File: src/rtl/onehot_event_decoder_if.sv
// Event bus for onehot_event_decoder: encoded input side, one-hot output
// handshake side, and status observation signals.
interface onehot_event_decoder_if;
    logic [2:0] in_idx;
    logic       in_valid;
    logic [7:0] out;
    logic [2:0] out_idx;
    logic       out_valid;
    logic       out_ready;
    logic [7:0] pending;
    logic       busy;
    logic [7:0] merge_cnt;

    modport master (
        output in_idx, in_valid, out_ready,
        input  out, out_idx, out_valid, pending, busy, merge_cnt
    );

    modport slave (
        input  in_idx, in_valid, out_ready,
        output out, out_idx, out_valid, pending, busy, merge_cnt
    );
endinterface

File: src/rtl/onehot_event_decoder.sv
// Receive-side decoder: encoded event indices are collected in a pending mask and
// re-expanded one at a time, highest index first, onto a one-hot handshake bus.
module onehot_event_decoder #(
    parameter int unsigned GAP_CYCLES = 2
) (
    input logic                 clk,
    input logic                 rst,
    onehot_event_decoder_if.slave bus
);
    typedef enum logic [1:0] {IDLE, PRESENT, GAP} state_t;

    localparam logic [3:0] GAP_LOAD = (GAP_CYCLES > 0) ? 4'(GAP_CYCLES - 1) : 4'd0;

    state_t     state_q, state_d;
    logic [7:0] out_q, out_d;
    logic [2:0] idx_q, idx_d;
    logic       valid_q, valid_d;
    logic [7:0] pend_q, pend_d;
    logic [3:0] gap_q, gap_d;
    logic [7:0] merge_q, merge_d;
    logic       busy_q;
    logic [2:0] sel;
    logic       load;
    logic [7:0] clr;
    logic [7:0] set;

    always_comb begin
        sel = '0;
        for (int unsigned i = 0; i < 8; i++) begin
            if (pend_q[i]) sel = 3'(i);
        end

        state_d = state_q;
        out_d   = out_q;
        idx_d   = idx_q;
        valid_d = valid_q;
        gap_d   = gap_q;
        load    = 1'b0;
        clr     = '0;

        case (state_q)
            IDLE: begin
                if (|pend_q) load = 1'b1;
            end
            PRESENT: begin
                if (valid_q && bus.out_ready) begin
                    if (GAP_CYCLES > 0) begin
                        state_d = GAP;
                        gap_d   = GAP_LOAD;
                        out_d   = '0;
                        idx_d   = '0;
                        valid_d = 1'b0;
                    end else if (|pend_q) begin
                        load = 1'b1;
                    end else begin
                        state_d = IDLE;
                        out_d   = '0;
                        idx_d   = '0;
                        valid_d = 1'b0;
                    end
                end
            end
            GAP: begin
                if (gap_q == 4'd0) state_d = IDLE;
                else               gap_d   = gap_q - 4'd1;
            end
            default: state_d = IDLE;
        endcase

        if (load) begin
            state_d = PRESENT;
            out_d   = 8'b1 << sel;
            idx_d   = sel;
            valid_d = 1'b1;
            clr     = 8'b1 << sel;
        end

        // Set is ORed after the clear so a same-cycle re-arrival of the loaded index survives.
        set     = bus.in_valid ? (8'b1 << bus.in_idx) : '0;
        pend_d  = (pend_q & ~clr) | set;
        merge_d = merge_q;
        if (bus.in_valid && pend_q[bus.in_idx] && !clr[bus.in_idx] && merge_q != '1)
            merge_d = merge_q + 8'd1;
    end

    always_ff @(posedge clk) begin
        if (rst) begin
            state_q <= IDLE;
            out_q   <= '0;
            idx_q   <= '0;
            valid_q <= 1'b0;
            pend_q  <= '0;
            gap_q   <= '0;
            merge_q <= '0;
            busy_q  <= 1'b0;
        end else begin
            state_q <= state_d;
            out_q   <= out_d;
            idx_q   <= idx_d;
            valid_q <= valid_d;
            pend_q  <= pend_d;
            gap_q   <= gap_d;
            merge_q <= merge_d;
            busy_q  <= (state_d != IDLE);
        end
    end

    assign bus.out       = out_q;
    assign bus.out_idx   = idx_q;
    assign bus.out_valid = valid_q;
    assign bus.pending   = pend_q;
    assign bus.busy      = busy_q;
    assign bus.merge_cnt = merge_q;
endmodule

File: src/flat_wrapper.sv
// flat-port wrapper written by rule: the top's interface ports become plain ports
module onehot_event_decoder_flat 
#(
    parameter int unsigned GAP_CYCLES = 2
)
  (clk, rst, bus_in_idx, bus_in_valid, bus_out_ready, bus_out, bus_out_idx, bus_out_valid, bus_pending, bus_busy, bus_merge_cnt);
  onehot_event_decoder_if bus_i ();
  input logic clk;
  input logic rst;
  input wire logic [$bits(bus_i.in_idx)-1:0] bus_in_idx;
  input wire logic [$bits(bus_i.in_valid)-1:0] bus_in_valid;
  input wire logic [$bits(bus_i.out_ready)-1:0] bus_out_ready;
  output wire logic [$bits(bus_i.out)-1:0] bus_out;
  output wire logic [$bits(bus_i.out_idx)-1:0] bus_out_idx;
  output wire logic [$bits(bus_i.out_valid)-1:0] bus_out_valid;
  output wire logic [$bits(bus_i.pending)-1:0] bus_pending;
  output wire logic [$bits(bus_i.busy)-1:0] bus_busy;
  output wire logic [$bits(bus_i.merge_cnt)-1:0] bus_merge_cnt;
  assign bus_i.in_idx = bus_in_idx;
  assign bus_i.in_valid = bus_in_valid;
  assign bus_i.out_ready = bus_out_ready;
  assign bus_out = bus_i.out;
  assign bus_out_idx = bus_i.out_idx;
  assign bus_out_valid = bus_i.out_valid;
  assign bus_pending = bus_i.pending;
  assign bus_busy = bus_i.busy;
  assign bus_merge_cnt = bus_i.merge_cnt;
  onehot_event_decoder #(.GAP_CYCLES(GAP_CYCLES)) u_core (.clk(clk), .rst(rst), .bus(bus_i));
endmodule
File: config.mk
export PLATFORM = ihp-sg13g2
export DESIGN_NAME = onehot_event_decoder_flat
export DESIGN_NICKNAME = d
export VERILOG_FILES = /design/src/rtl/onehot_event_decoder_if.sv /design/src/rtl/onehot_event_decoder.sv /design/src/flat_wrapper.sv
export SDC_FILE = /design/constraint.sdc
export NUM_CORES = 1
export LEC_CHECK = 0
export CORE_MARGIN = 20
export CORE_UTILIZATION = 30
export DETAILED_ROUTE_END_ITERATION = 8
export DONT_BUFFER_PORTS = 1
export SETUP_SLACK_MARGIN = 0.2
export SYNTH_ARGS = -nofsm -noshare
export SYNTH_HDL_FRONTEND = slang
export SYNTH_SLANG_ARGS = --single-unit
File: constraint.sdc
create_clock -name clk -period 2.4 [get_ports clk]
set_input_delay 0.24 -clock clk [delete_from_list [all_inputs] [get_ports clk]]
set_output_delay 0.24 -clock clk [all_outputs]
set_load 0.01 [all_outputs]
After elaboration in Yosys (flattened, before gate mapping)
Cells that the tools add are included.
- add/sub/neg operators: 2
- reductions and logical operators: 14
- equal/unequal tests: 5
- bitwise gates (word level): 3
- magnitude comparators: 1
- shift-type cells: 2
- muxes and demuxes: 31
- operators by type and width (operator ; count):
    2-to-1 mux 8 bit ; 5
    2-to-1 mux 3 bit ; 7
    << shifter 1 x 3 -> 8 bit (first input constant) ; 2
    2-to-1 mux 2 bit ; 5
    adder 8 x 1 -> 8 bit (second input constant) ; 1
    bitwise AND 8 bit ; 1
    2-to-1 mux 1 bit ; 8
    2-to-1 mux 4 bit ; 2
    != test 8 bit (second input constant) ; 1
    inverter 8 bit ; 1
    bitwise OR 8 bit ; 1
    case mux 4 bit (2 select lines) ; 1
    nonzero test 2 bit ; 4
    OR reduction 8 bit ; 1
    binary-select mux 1 bit (select 3 bit) ; 2
    case mux 2 bit (3 select lines) ; 1
    logical AND 1 bit ; 4
    logical NOT 4 bit ; 1
    < comparator 3 x 4 -> 1 bit (second input constant) ; 1
    subtractor 4 x 1 -> 4 bit (second input constant) ; 1
    AND reduction 3 bit ; 1
    == test 2 x 1 -> 1 bit (second input constant) ; 1
    == test 2 bit (second input constant) ; 1
    logical NOT 2 bit ; 1
    4 further kinds ; 4
- output and inout port bits: 29
- bits of input ports: 7
- logic and storage cells: 66
- register bits after elaboration: 35

Longest topological paths before layout
Gate-level depths: netlist of the first run.
- word-level depth: 14
- mapped depth: 9
- depth with buffers taken out: 6

Worst setup path before layout of the first run
OpenSTA, ideal clock, no wires.
- path type: reg2reg
- start point: register u_core.pend_q[7], in the netlist u_core.bus.pending[7]
- end point: register u_core.merge_q[0], in the netlist u_core.bus.merge_cnt[0]
- library setup time: 0.122 ns
- slack: 1.103 ns
- cell stages (with the launch flop): 9
- path buffers: 2
- arrival time: 1.175 ns
- data required time: 2.278 ns
- clock period less this slack: 1.297 ns
- cell sequence: dfrbpq_1 > buf_8 > nor4_2 > nand2_1 > a22oi_1 > nand3_1 > buf_4 > o21ai_1 > mux2_1
- word-level cells in the longest chain between the ends: 9
- elaborated cells between the ends (all ways): 14
- classes of those cells: shift: 1; mux: 8; reduce/logical: 5
- RTL lines (element ; RTL line ; RTL):
    start: declaration ; onehot_event_decoder.sv:18 ; logic [7:0] pend_q, pend_d;
    start signal: assignment ; onehot_event_decoder.sv:101 ; pend_q <= pend_d;
    OR reduction 8 bit ; onehot_event_decoder.sv:43 ; if (|pend_q) load = 1'b1;
    2-to-1 mux 1 bit ; onehot_event_decoder.sv:43 ;
    2-to-1 mux 1 bit ; onehot_event_decoder.sv:41 ; case (state_q)
    2-to-1 mux 8 bit ; onehot_event_decoder.sv:70 ; if (load) begin
    binary-select mux 1 bit (select 3 bit) ; onehot_event_decoder.sv:82 ; if (bus.in_valid && pend_q[bus.in_idx] && !clr[bus.in_idx] && merge_q != '1)
    2-to-1 mux 1 bit (not written as such) ; onehot_event_decoder.sv:82 ;
    logical NOT 1 bit ; onehot_event_decoder.sv:82 ;
    logical AND 1 bit * (2 in a row) ; onehot_event_decoder.sv:82 ;
    end signal: assignment ; onehot_event_decoder.sv:103 ; merge_q <= merge_d;
    end: declaration ; onehot_event_decoder.sv:20 ; logic [7:0] merge_q, merge_d;
Every way passes the cells marked *; elsewhere a longest branch is shown, timed or not. The select of a mux whose other input is x is not followed.
A chain may end at the register's enable or synchronous reset.

Worst setup path in the final report of the first run
- start point: register u_core.pend_q[6], in the netlist u_core.bus.pending[6]
- end point: register u_core.idx_q[2], in the netlist u_core.bus.out_idx[2]
- word-level cells in the longest chain between the ends: 5
- elaborated cells between the ends (all ways): 9
- classes of those cells: mux: 5; reduce/logical: 4
- RTL lines (element ; RTL line ; RTL):
    OR reduction 8 bit ; onehot_event_decoder.sv:43 ;
    2-to-1 mux 1 bit ; onehot_event_decoder.sv:43 ;
    2-to-1 mux 1 bit ; onehot_event_decoder.sv:41 ;
    nonzero test 2 bit (no line) ; n/a ;
    AND reduction 2 bit (no line) ; n/a ;
    end signal: assignment ; onehot_event_decoder.sv:99 ; idx_q <= idx_d;
    end: declaration ; onehot_event_decoder.sv:16 ; logic [2:0] idx_q, idx_d;
Several ways; a longest one is shown, not always the timed one.

==> out/results.txt, run 1 <==
Status - completed
Clock sink count - 35
Ports - 36
Syn-to-layout area delta - 9.09%
Worst min-delay path startpoint - rst
DR vias - 1652
Final instance count without filler cells - 269
DRT Metal2 WL - 3510 um
Clock power share - 23.5%
Worst r2r src - u_core.bus.pending[6]
Relative max-transition margin - 85.0%
Hold Path Class - in -> reg
Setup Viol. Count Final - 0
Final worst path period share - 67.5%
Final nets - 273
Ranking of synthesized cells by area - dfrbpq_1 (48%), nor2_1 (7.2%), a21oi_1 (5.1%)
CP Capture Type - register
First-pass GRT wire length - 10600 um
Pint - 990 uW
Starting Density - 30.9%
Drt total wl - 6860 um
Depth of the CTS H-tree - 3
Max Used Layer - Metal4
Max-slew violation count - 0
Seq/Total Area, Yosys - 48.3%
Average size of a mapped cell - 15.7 um^2
Yosys top cell area share - 48.3%
Final hold violations - 0
Hold EP - u_core.bus.out[0]
Synthesis Warnings - 1
Sequential Power Share - 69.2%
Largest net degree at the start of global routing - 41
Die Height - 149 um
Hold_ws - 0.0668 ns
CTS Buf Count - 9
Crit Path Max Fanout - 8
Post_cts resized - 0
Root buf cell - buf_4
DRC violations left - 0
Diode count - 0
Max-cap viol count - 0
Top cells by count, synth - dfrbpq_1 (35), nor2_1 (35), a21oi_1 (20)
Leak Pwr - 481 nW
Sw Ratio - 17.5%
Post-layout min period - 1.62 ns
CTS clock-pin slew for the worst setup and hold paths - 0.04 ns
Hold Path Cell Cnt - 1
Post-DR wirelength/cell - 25.5 um
Distinct cells, synth - 32
Reg-to-reg endpoint - u_core.bus.out_idx[2]
Postcts setup bufs - 0
GRT Total Usage - 4.41%
Number of global-route vias before repair - 1618
Clock latency on the worst-skew pair - 0.22 ns
Skew final - 0.00457 ns
Initial antenna violation count - 0
Die Wd - 149 um
Pwr Density - 310 nW/um^2
Crit path launch type - register
DR WL Metal3 - 3120 um
Core area - 11500 um^2
Max Fclk - 0.617 GHz
Drt first pass iters - 4
Unrepaired setup endpoints after global routing - no
Worst-Margin Slew - 0.375 ns
TritonCTS clock tree - done
Via density - 6.14
Die Area - 22100 um^2
Post-DRT Antenna Nets - 0
R2r setup slk - 0.78 ns
Metal4 wire length - 227 um
Hold Buf Count CTS - 0
RD Place Congestion - 0.481
Comb power frac - 7.3%
I/O Buffers - 0
TNS Setup - 0 ns
Synth area leader - dfrbpq_1
GRT overflow - 0
Max-fanout violation count - 0
Tapcells - 0
#FFs+latches synth - 35
Critical path arrival - 1.72 ns
Synth Instances - 227
Max VDD drop - 1630 uV
Placed Instances - 255
Reg2reg path depth - 7
Switching power of the nets - 211 uW
Share of cells above drive strength 1 - 4.46%
Synth Flop Type - dfrbpq_1
Longest Clk Path Bufs - 2
WS Path Type - reg -> reg
Mapped cell area - 3550 um^2
DRT iter0 DRCs - 84
Fillers - 778
Row count - 28
Total power - 1.20 mW
Worst Path Required - 2.50 ns
Detailed Place HPWL - 5290 um
## cells in the final DEF (no fill, tap or decap), types with 2 or more instances in the layout
| master | count |
|---|---|
| or2_1 | 8 |
| nor2_1 | 35 |
| nand3_1 | 12 |
| nor2b_1 | 7 |
| inv_1 | 17 |
| a21oi_1 | 20 |
| nor3_1 | 8 |
| a21o_1 | 3 |
| nand2b_1 | 6 |
| nand2_1 | 13 |
| a22oi_1 | 10 |
| mux4_1 | 2 |
| buf_4 | 9 |
| nand4_1 | 6 |
| and2_1 | 2 |
| mux2_1 | 7 |
| or4_1 | 2 |
| buf_1 | 8 |
| nor4_1 | 3 |
| o21ai_1 | 13 |
| dfrbpq_1 | 35 |
| tiehi | 35 |
## cell families after synthesis
group | count (synthesis) | share of synthesized area [%]
AOI/OAI and AO/OA | 47 | 13.0
muxes | 9 | 5.72
other | 1 | 0.204
buffers and inverters | 26 | 5.77
and+or+nand+nor | 109 | 27.1
DFF | 35 | 48.3
## metal layers
metal	up-vias	GRT usage [%]
Metal5	-	0
Metal4	0	0
Metal3	49	7.10
Metal2	740	11.0
Metal1	863	-
## cell type report
cell class	instances	area, um^2	share of cell area (%)
Sequential cell	35	1710	44.2
Multi-Input combinational cell	165	1630	41.9
Tie cell	35	254	6.55
Clock buffer	9	131	3.37
Inverter	12	65.3	1.69
Timing Repair Buffer	8	58.1	1.50
Clock inverter	5	27.2	0.702
## power by group through the flow
stage               clock network, mW  logic, mW  registers, mW
finish                          0.282     0.0881          0.831
floorplan                           0     0.0844          0.834
global placement                    0     0.0860          0.842
detailed placement                  0     0.0864          0.842
CTS                             0.292     0.0867          0.832
global route                    0.318     0.0985          0.833
## flip-flops by register name (all words and copies together), names as in the netlist
name / count
u_core.bus.merge_cnt: 8
u_core.bus.out: 8
u_core.bus.pending: 8
u_core.gap_q: 4
u_core.bus.out_idx: 3
u_core.state_q: 2
u_core.bus.busy: 1
u_core.bus.out_valid: 1
## critical path, stage by stage (launching register included)
cell and delay, ns:
dfrbpq_1 0.19, buf_1 0.16, or4_1 0.24, or2_1 0.13, o21ai_1 0.31, and2_1 0.28, a22oi_1 0.10, nor2_1 0.08
## how the worst max path moves through the flow
| stage | startpoint | endpoint | cells past startpoint |
|---|---|---|---|
| 3_3_place_gp | u_core.bus.pending[6] | u_core.bus.out[7] | 7 |
| 5_1_grt | u_core.bus.pending[7] | u_core.bus.out[7] | 7 |
| 4_1_cts | u_core.bus.pending[7] | u_core.bus.out_idx[2] | 7 |
| 6_report | u_core.bus.pending[6] | u_core.bus.out_idx[2] | 7 |
| 2_1_floorplan | u_core.bus.pending[7] | u_core.bus.merge_cnt[0] | 8 |
| 3_5_place_dp | u_core.bus.pending[7] | u_core.bus.out_idx[2] | 7 |
## metrics by stage
| step | util, % | cell area, um^2 | setup WS, ns |
|---|---|---|---|
| floorplan | - | 3800 | 1.10 |
| global placement | 32.4 | 3720 | 0.786 |
| finish | 33.8 | 3880 | 0.780 |
| detailed placement | 32.4 | 3720 | 0.784 |
| global route | 33.8 | 3880 | 0.640 |
| CTS | 33.8 | 3880 | 0.764 |
Power figures use the tool's default switching activity.
==> inputs of run 2 (changes only) <==
Clock period 2.4 ns to 1.41 ns, I/O delays scaled along.
==> out/results.txt, run 2 (synthesized netlist as in run 1, its figures left out) <==
Status - completed
Critical path arrival - 1.39 ns (-0.33 ns)
Max-cap viol count - 0 (unchanged)
Number of global-route vias before repair - 1765 (+9.1%)
GRT overflow - 0 (unchanged)
Reg-to-reg endpoint - u_core.bus.merge_cnt[3]
Final instance count without filler cells - 322 (+20%)
Reg2reg path depth - 8 (+1)
Cell area after layout - 4440 um^2 (+15%)
CTS Buf Count - 9 (unchanged)
Post-DP Area - 3850 um^2 (+3.5%)
Hold Path Class - in -> reg
Crit Path Max Fanout - 7 (-1)
Worst Path Required - 1.52 ns (-0.98 ns)
TritonCTS clock tree - done
RD Place Congestion - 0.488 (+1.3%)
Max VDD drop - 5010 uV (+210%)
DR vias - 1871 (+13%)
Unrepaired setup endpoints after global routing - yes
Post-layout min period - 1.28 ns (-0.338 ns)
Worst r2r src - u_core.bus.pending[7]
Leak Pwr - 454 nW (-5.6%)
Worst-Margin Slew - 0.242 ns (-0.133 ns)
Via density - 5.81 (-5.4%)
Place WS - 0.100 ns (-0.684 ns)
Row count - 28 (unchanged)
Skew final - 0.00648 ns (+0.00191 ns)
Max-fanout violation count - 0 (unchanged)
Total power - 2.15 mW (+79%)
Max Fclk - 0.780 GHz (+26%)
Pwr Density - 483 nW/um^2 (+56%)
Root buf cell - buf_4
Final worst path period share - 90.9% (+23 points)
Drt first pass iters - 4 (unchanged)
Final nets - 324 (+19%)
CP Capture Type - register
DRT iter0 DRCs - 144 (+71%)
Diode count - 0 (unchanged)
Share of cells above drive strength 1 - 14.9% (+10 points)
Most frequent cells in the layout - buf_1 (49), tiehi (35), nor2_1 (31)
Starting Density - 30.9% (unchanged)
Die Area - 22100 um^2 (unchanged)
Ports - 36 (unchanged)
Placed Instances - 272 (+6.7%)
Max-slew violation count - 0 (unchanged)
Die Height - 149 um (unchanged)
Worst setup margin - 0.128 ns (-0.652 ns)
Drt total wl - 8030 um (+17%)
Hold_ws - 0.0284 ns (-0.0384 ns)
CTS clock-pin slew for the worst setup and hold paths - 0.05 ns (about the same)
Initial antenna violation count - 0 (unchanged)
Clock sink count - 35 (unchanged)
Commonest non-fill, non-tap cell in the layout - buf_1
Crit path launch type - register
Clock latency on the worst-skew pair - 0.23 ns (about the same)
TNS Setup - 0 ns (unchanged)
Relative max-transition margin - 90.3% (+5.3 points)
Final hold violations - 0 (unchanged)
WS Path Type - reg -> reg
Longest Clk Path Bufs - 2 (unchanged)
R2r setup slk - 0.13 ns (-0.65 ns)
Detailed Place HPWL - 5650 um (+6.8%)
Capture point of the worst path - u_core.bus.merge_cnt[3]
Post-layout utilization of the core - 38.7% (+4.9 points)
Core area - 11500 um^2 (unchanged)
First-pass GRT wire length - 11700 um (+11%)
GRT Total Usage - 4.96% (+0.55 points)
Syn-to-layout area delta - 25.1%
Depth of the CTS H-tree - 3 (unchanged)
Tapcells - 0 (unchanged)
DRC violations left - 0 (unchanged)
Post-DR wirelength/cell - 24.9 um (-2.2%)
Setup Viol. Count Final - 0 (unchanged)
Largest net degree at the start of global routing - 27 (-34%)
Post-DRT Antenna Nets - 0 (unchanged)
Fillers - 742 (-4.6%)
I/O Buffers - 0 (unchanged)
Die Wd - 149 um (unchanged)
Critical Path Source - u_core.bus.pending[7]
[run 2: cell count changes in the layout (fill, tap and decap cells not counted), moves of 4 or more]
cell / delta
buf_1: +41
a21oi_1: -8
a21oi_2: +8
buf_2: +7
dfrbpq_1: -5
dfrbpq_2: +5
nor2_1: -4
nor2_2: +4
[run 2: worst max-delay path, cell delays in order (launching register included)]
cell and delay (ns):
dfrbpq_2 0.24, buf_8 0.09, mux4_1 0.16, mux2_1 0.11, nand2_2 0.11, buf_2 0.11, nor4_2 0.13, o21ai_1 0.08
mux2_1 0.14
[run 2: timing repair]
item,CTS,global route
endpoints found under the hold margin,26,0
resized for setup,14,21
setup buffers,16,12
setup endpoints to repair,20,23
pin swaps,16,26
hold buffers,2,0
[run 2: how the worst min path moves through the flow]
stage               cells past startpoint  slack [ns]          start                 endpoint
CTS                                     2        0.02  bus_in_idx[1]    u_core.bus.pending[7]
global route                            2        0.02  bus_in_idx[1]    u_core.bus.pending[7]
floorplan                               1        0.20            rst        u_core.state_q[1]
finish                                  2        0.03  bus_in_idx[1]    u_core.bus.pending[7]
global placement                        1        0.22            rst          u_core.gap_q[0]
detailed placement                      1        0.22            rst  u_core.bus.merge_cnt[7]
[run 2: cell type report]
class	count	area (um^2)	share of cell area [%]
multi-input combinational	165	1730	38.9
sequential	35	1720	38.8
timing repair buffer	59	499	11.2
tie	35	254	5.72
clock buffer	11	145	3.27
inverter	12	65.3	1.47
clock inverter	5	27.2	0.612
[run 2: per-layer routing]
metal   vias to the layer above  global-route usage (%)  wire, um
Metal1                      970                       -         -
Metal2                      828                    12.4      4190
Metal3                       71                    7.69      3400
Metal4                        2                   0.361       441
Metal5                        -                       0         0
[run 2: power breakdown]
part / switching [mW] / internal (mW) / total [mW]
clock network: 0.249 / 0.260 / 0.510
logic: 0.131 / 0.0943 / 0.225
registers: 0.0261 / 1.39 / 1.41
==> inputs of run 3 (changes only) <==
Settings changed: ABC_AREA set to 1.
==> out/results.txt, run 3 <==
Final worst path period share - 92.5% (+1.6 points)
Synth area leader - dfrbpq_1
Yosys top cell area share - 50.8% (+2.5 points)
Syn-to-layout area delta - 24.9%
Share of cells above drive strength 1 - 19.4% (+4.5 points)
Crit Path Max Fanout - 3 (-4)
GRT Total Usage - 4.64% (-0.32 points)
#FFs+latches synth - 35 (unchanged)
CTS Buf Count - 9 (unchanged)
Clock latency on the worst-skew pair - 0.23 ns (about the same)
Pint - 1.75 mW (+0.45%)
Post-DRT Antenna Nets - 0 (unchanged)
RD Place Congestion - 0.465 (-4.7%)
Max VDD drop - 5740 uV (+15%)
Row count - 27 (-3.6%)
Diode count - 0 (unchanged)
Mapped cell area - 3380 um^2 (-4.9%)
Depth of the CTS H-tree - 3 (unchanged)
Worst-Margin Slew - 0.161 ns (-0.0812 ns)
DRC violations left - 0 (unchanged)
Post-layout utilization of the core - 39.2% (+0.46 points)
DRT iter0 DRCs - 74 (-49%)
Reg2reg path depth - 12 (+4)
Leak Pwr - 424 nW (-6.7%)
Via density - 5.41 (-6.9%)
Distinct cells, synth - 23 (-28%)
Longest Clk Path Bufs - 2 (unchanged)
Final nets - 334 (+3.1%)
Seq/Total Area, Yosys - 50.8% (+2.5 points)
Largest net degree at the start of global routing - 28 (+3.7%)
Final hold violations - 0 (unchanged)
Detailed Place HPWL - 5150 um (-8.9%)
Clock sink count - 35 (unchanged)
Most frequent cells in the layout - nand2_1 (57), tiehi (35), buf_1 (34)
Switching power of the nets - 427 uW (+5.2%)
Relative max-transition margin - 93.6% (+3.2 points)
Initial antenna violation count - 0 (unchanged)
TNS Setup - 0 ns (unchanged)
Average size of a mapped cell - 14.1 um^2 (-9.7%)
Setup Viol. Count Final - 0 (unchanged)
Hold_ws - 0.0666 ns (+0.0382 ns)
Post-DR wirelength/cell - 21.5 um (-14%)
Commonest non-fill, non-tap cell in the layout - nand2_1
Die Height - 146 um (-1.8%)
Synth Flop Type - dfrbpq_1
Ports - 36 (unchanged)
Starting Density - 31.3% (+0.40 points)
Critical path arrival - 1.41 ns (+0.02 ns)
Pwr Density - 515 nW/um^2 (+6.7%)
Drt total wl - 7090 um (-12%)
GRT overflow - 0 (unchanged)
Worst Path Required - 1.51 ns (about the same)
Clock power share - 22.3% (-1.4 points)
Die Wd - 146 um (-1.8%)
Max Fclk - 0.767 GHz (-1.7%)
Sw Ratio - 19.6% (+0.71 points)
CP Capture Type - register
Drt first pass iters - 4 (unchanged)
Comb power frac - 12.2% (+1.7 points)
Tapcells - 0 (unchanged)
Ranking of synthesized cells by area - dfrbpq_1 (51%), nand2_1 (14%), a21oi_1 (9.1%)
Unrepaired setup endpoints after global routing - yes
Hold Path Class - in -> reg
Die Area - 21400 um^2 (-3.6%)
Cell with the most instances after synthesis - nand2_1
Max-cap viol count - 0 (unchanged)
Max-fanout violation count - 0 (unchanged)
Top cells by count, synth - nand2_1 (64), dfrbpq_1 (35), a21oi_1 (34)
Number of global-route vias before repair - 1732 (-1.9%)
Status - completed
Skew final - 0.00857 ns (+0.00209 ns)
Synthesis Warnings - 1 (unchanged)
Hold Path Cell Cnt - 3 (+1)
Place WS - 0.0451 ns (-0.0550 ns)
Core area - 10800 um^2 (-6.1%)
Sequential Power Share - 65.6% (-0.2 points)
TritonCTS clock tree - done
Total power - 2.18 mW (+1.3%)
Synth Instances - 239 (+5.3%)
WS Path Type - reg -> reg
Worst setup margin - 0.106 ns (-0.0227 ns)
DR vias - 1785 (-4.6%)
First-pass GRT wire length - 11000 um (-6.7%)
Max-slew violation count - 0 (unchanged)
Root buf cell - buf_4
I/O Buffers - 0 (unchanged)
Crit path launch type - register
CTS clock-pin slew for the worst setup and hold paths - 0.04 ns (about the same)
Post-layout min period - 1.30 ns (+0.0227 ns)
-- run 3: per-stage QoR --
step	cells	cell area [um^2]
floorplan	273	3630
CTS	324	4150
finish	330	4220
global route	330	4220
detailed placement	288	3750
global placement	288	3750
-- run 3: layer usage --
metal   global-route usage [%]  up-vias  wire length, um
Metal5                       0        -                0
Metal4                   0.280        0              513
Metal3                    6.64       63             2890
Metal2                    12.4      792             3680
Metal1                       -      930                -
-- run 3: worst paths after layout --
| kind | start | to | slack, ns |
|---|---|---|---|
| max | u_core.bus.pending[5] | u_core.bus.pending[2] | 0.11 |
| min | rst | u_core.gap_q[3] | 0.07 |
| max reg2reg | u_core.bus.pending[5] | u_core.bus.pending[2] | 0.11 |
| min reg2reg | u_core.gap_q[3] | u_core.gap_q[3] | 0.29 |
-- run 3: kinds of logic (layout without fill, tap and decap cells) --
| group | Yosys count | in the layout | share of synthesized area (%) |
|---|---|---|---|
| simple gates | 127 | 127 | 30.9 |
| compound gates | 44 | 44 | 12.3 |
| flops | 35 | 35 | 50.8 |
| buf+inv | 32 | 89 | 5.80 |
| other cells | 1 | 35 | 0.215 |
-- run 3: area by class of cell --
type | instances | area [um^2]
Tie cell | 35 | 254
Sequential cell | 35 | 1720
Clock inverter | 5 | 27.2
Clock buffer | 9 | 131
Fill cell | 694 | 6560
Multi-Input combinational cell | 171 | 1520
Inverter | 28 | 167
Timing Repair Buffer | 47 | 397
-- run 3: power groups by stage --
stage / Combinational, mW / Clock [mW] / Sequential (mW)
after CTS: 0.247 / 0.502 / 1.43
final: 0.265 / 0.484 / 1.43
after global routing: 0.293 / 0.543 / 1.43
after floorplan: 0.142 / 0 / 1.44
after global placement: 0.202 / 0 / 1.44
after detailed placement: 0.201 / 0 / 1.44
-- run 3: worst max-delay path: stages, from the launching register on --
cell      delay [ns]
dfrbpq_2        0.20
nor2_2          0.08
nand2_2         0.09
nor3_2          0.11
buf_1           0.10
buf_1           0.06
buf_1           0.06
buf_2           0.07
buf_2           0.07
buf_1           0.07
nand3_1         0.14
nand2_1         0.08
a21oi_2         0.06
-- run 3: timing repair --
action | in CTS | in global routing
endpoints found under the setup margin | 8 | 14
gates resized for setup | 18 | 8
hold endpoints to repair | 27 | 0
setup buffers | 21 | 2
pin swaps | 12 | 8
hold buffers | 1 | 0
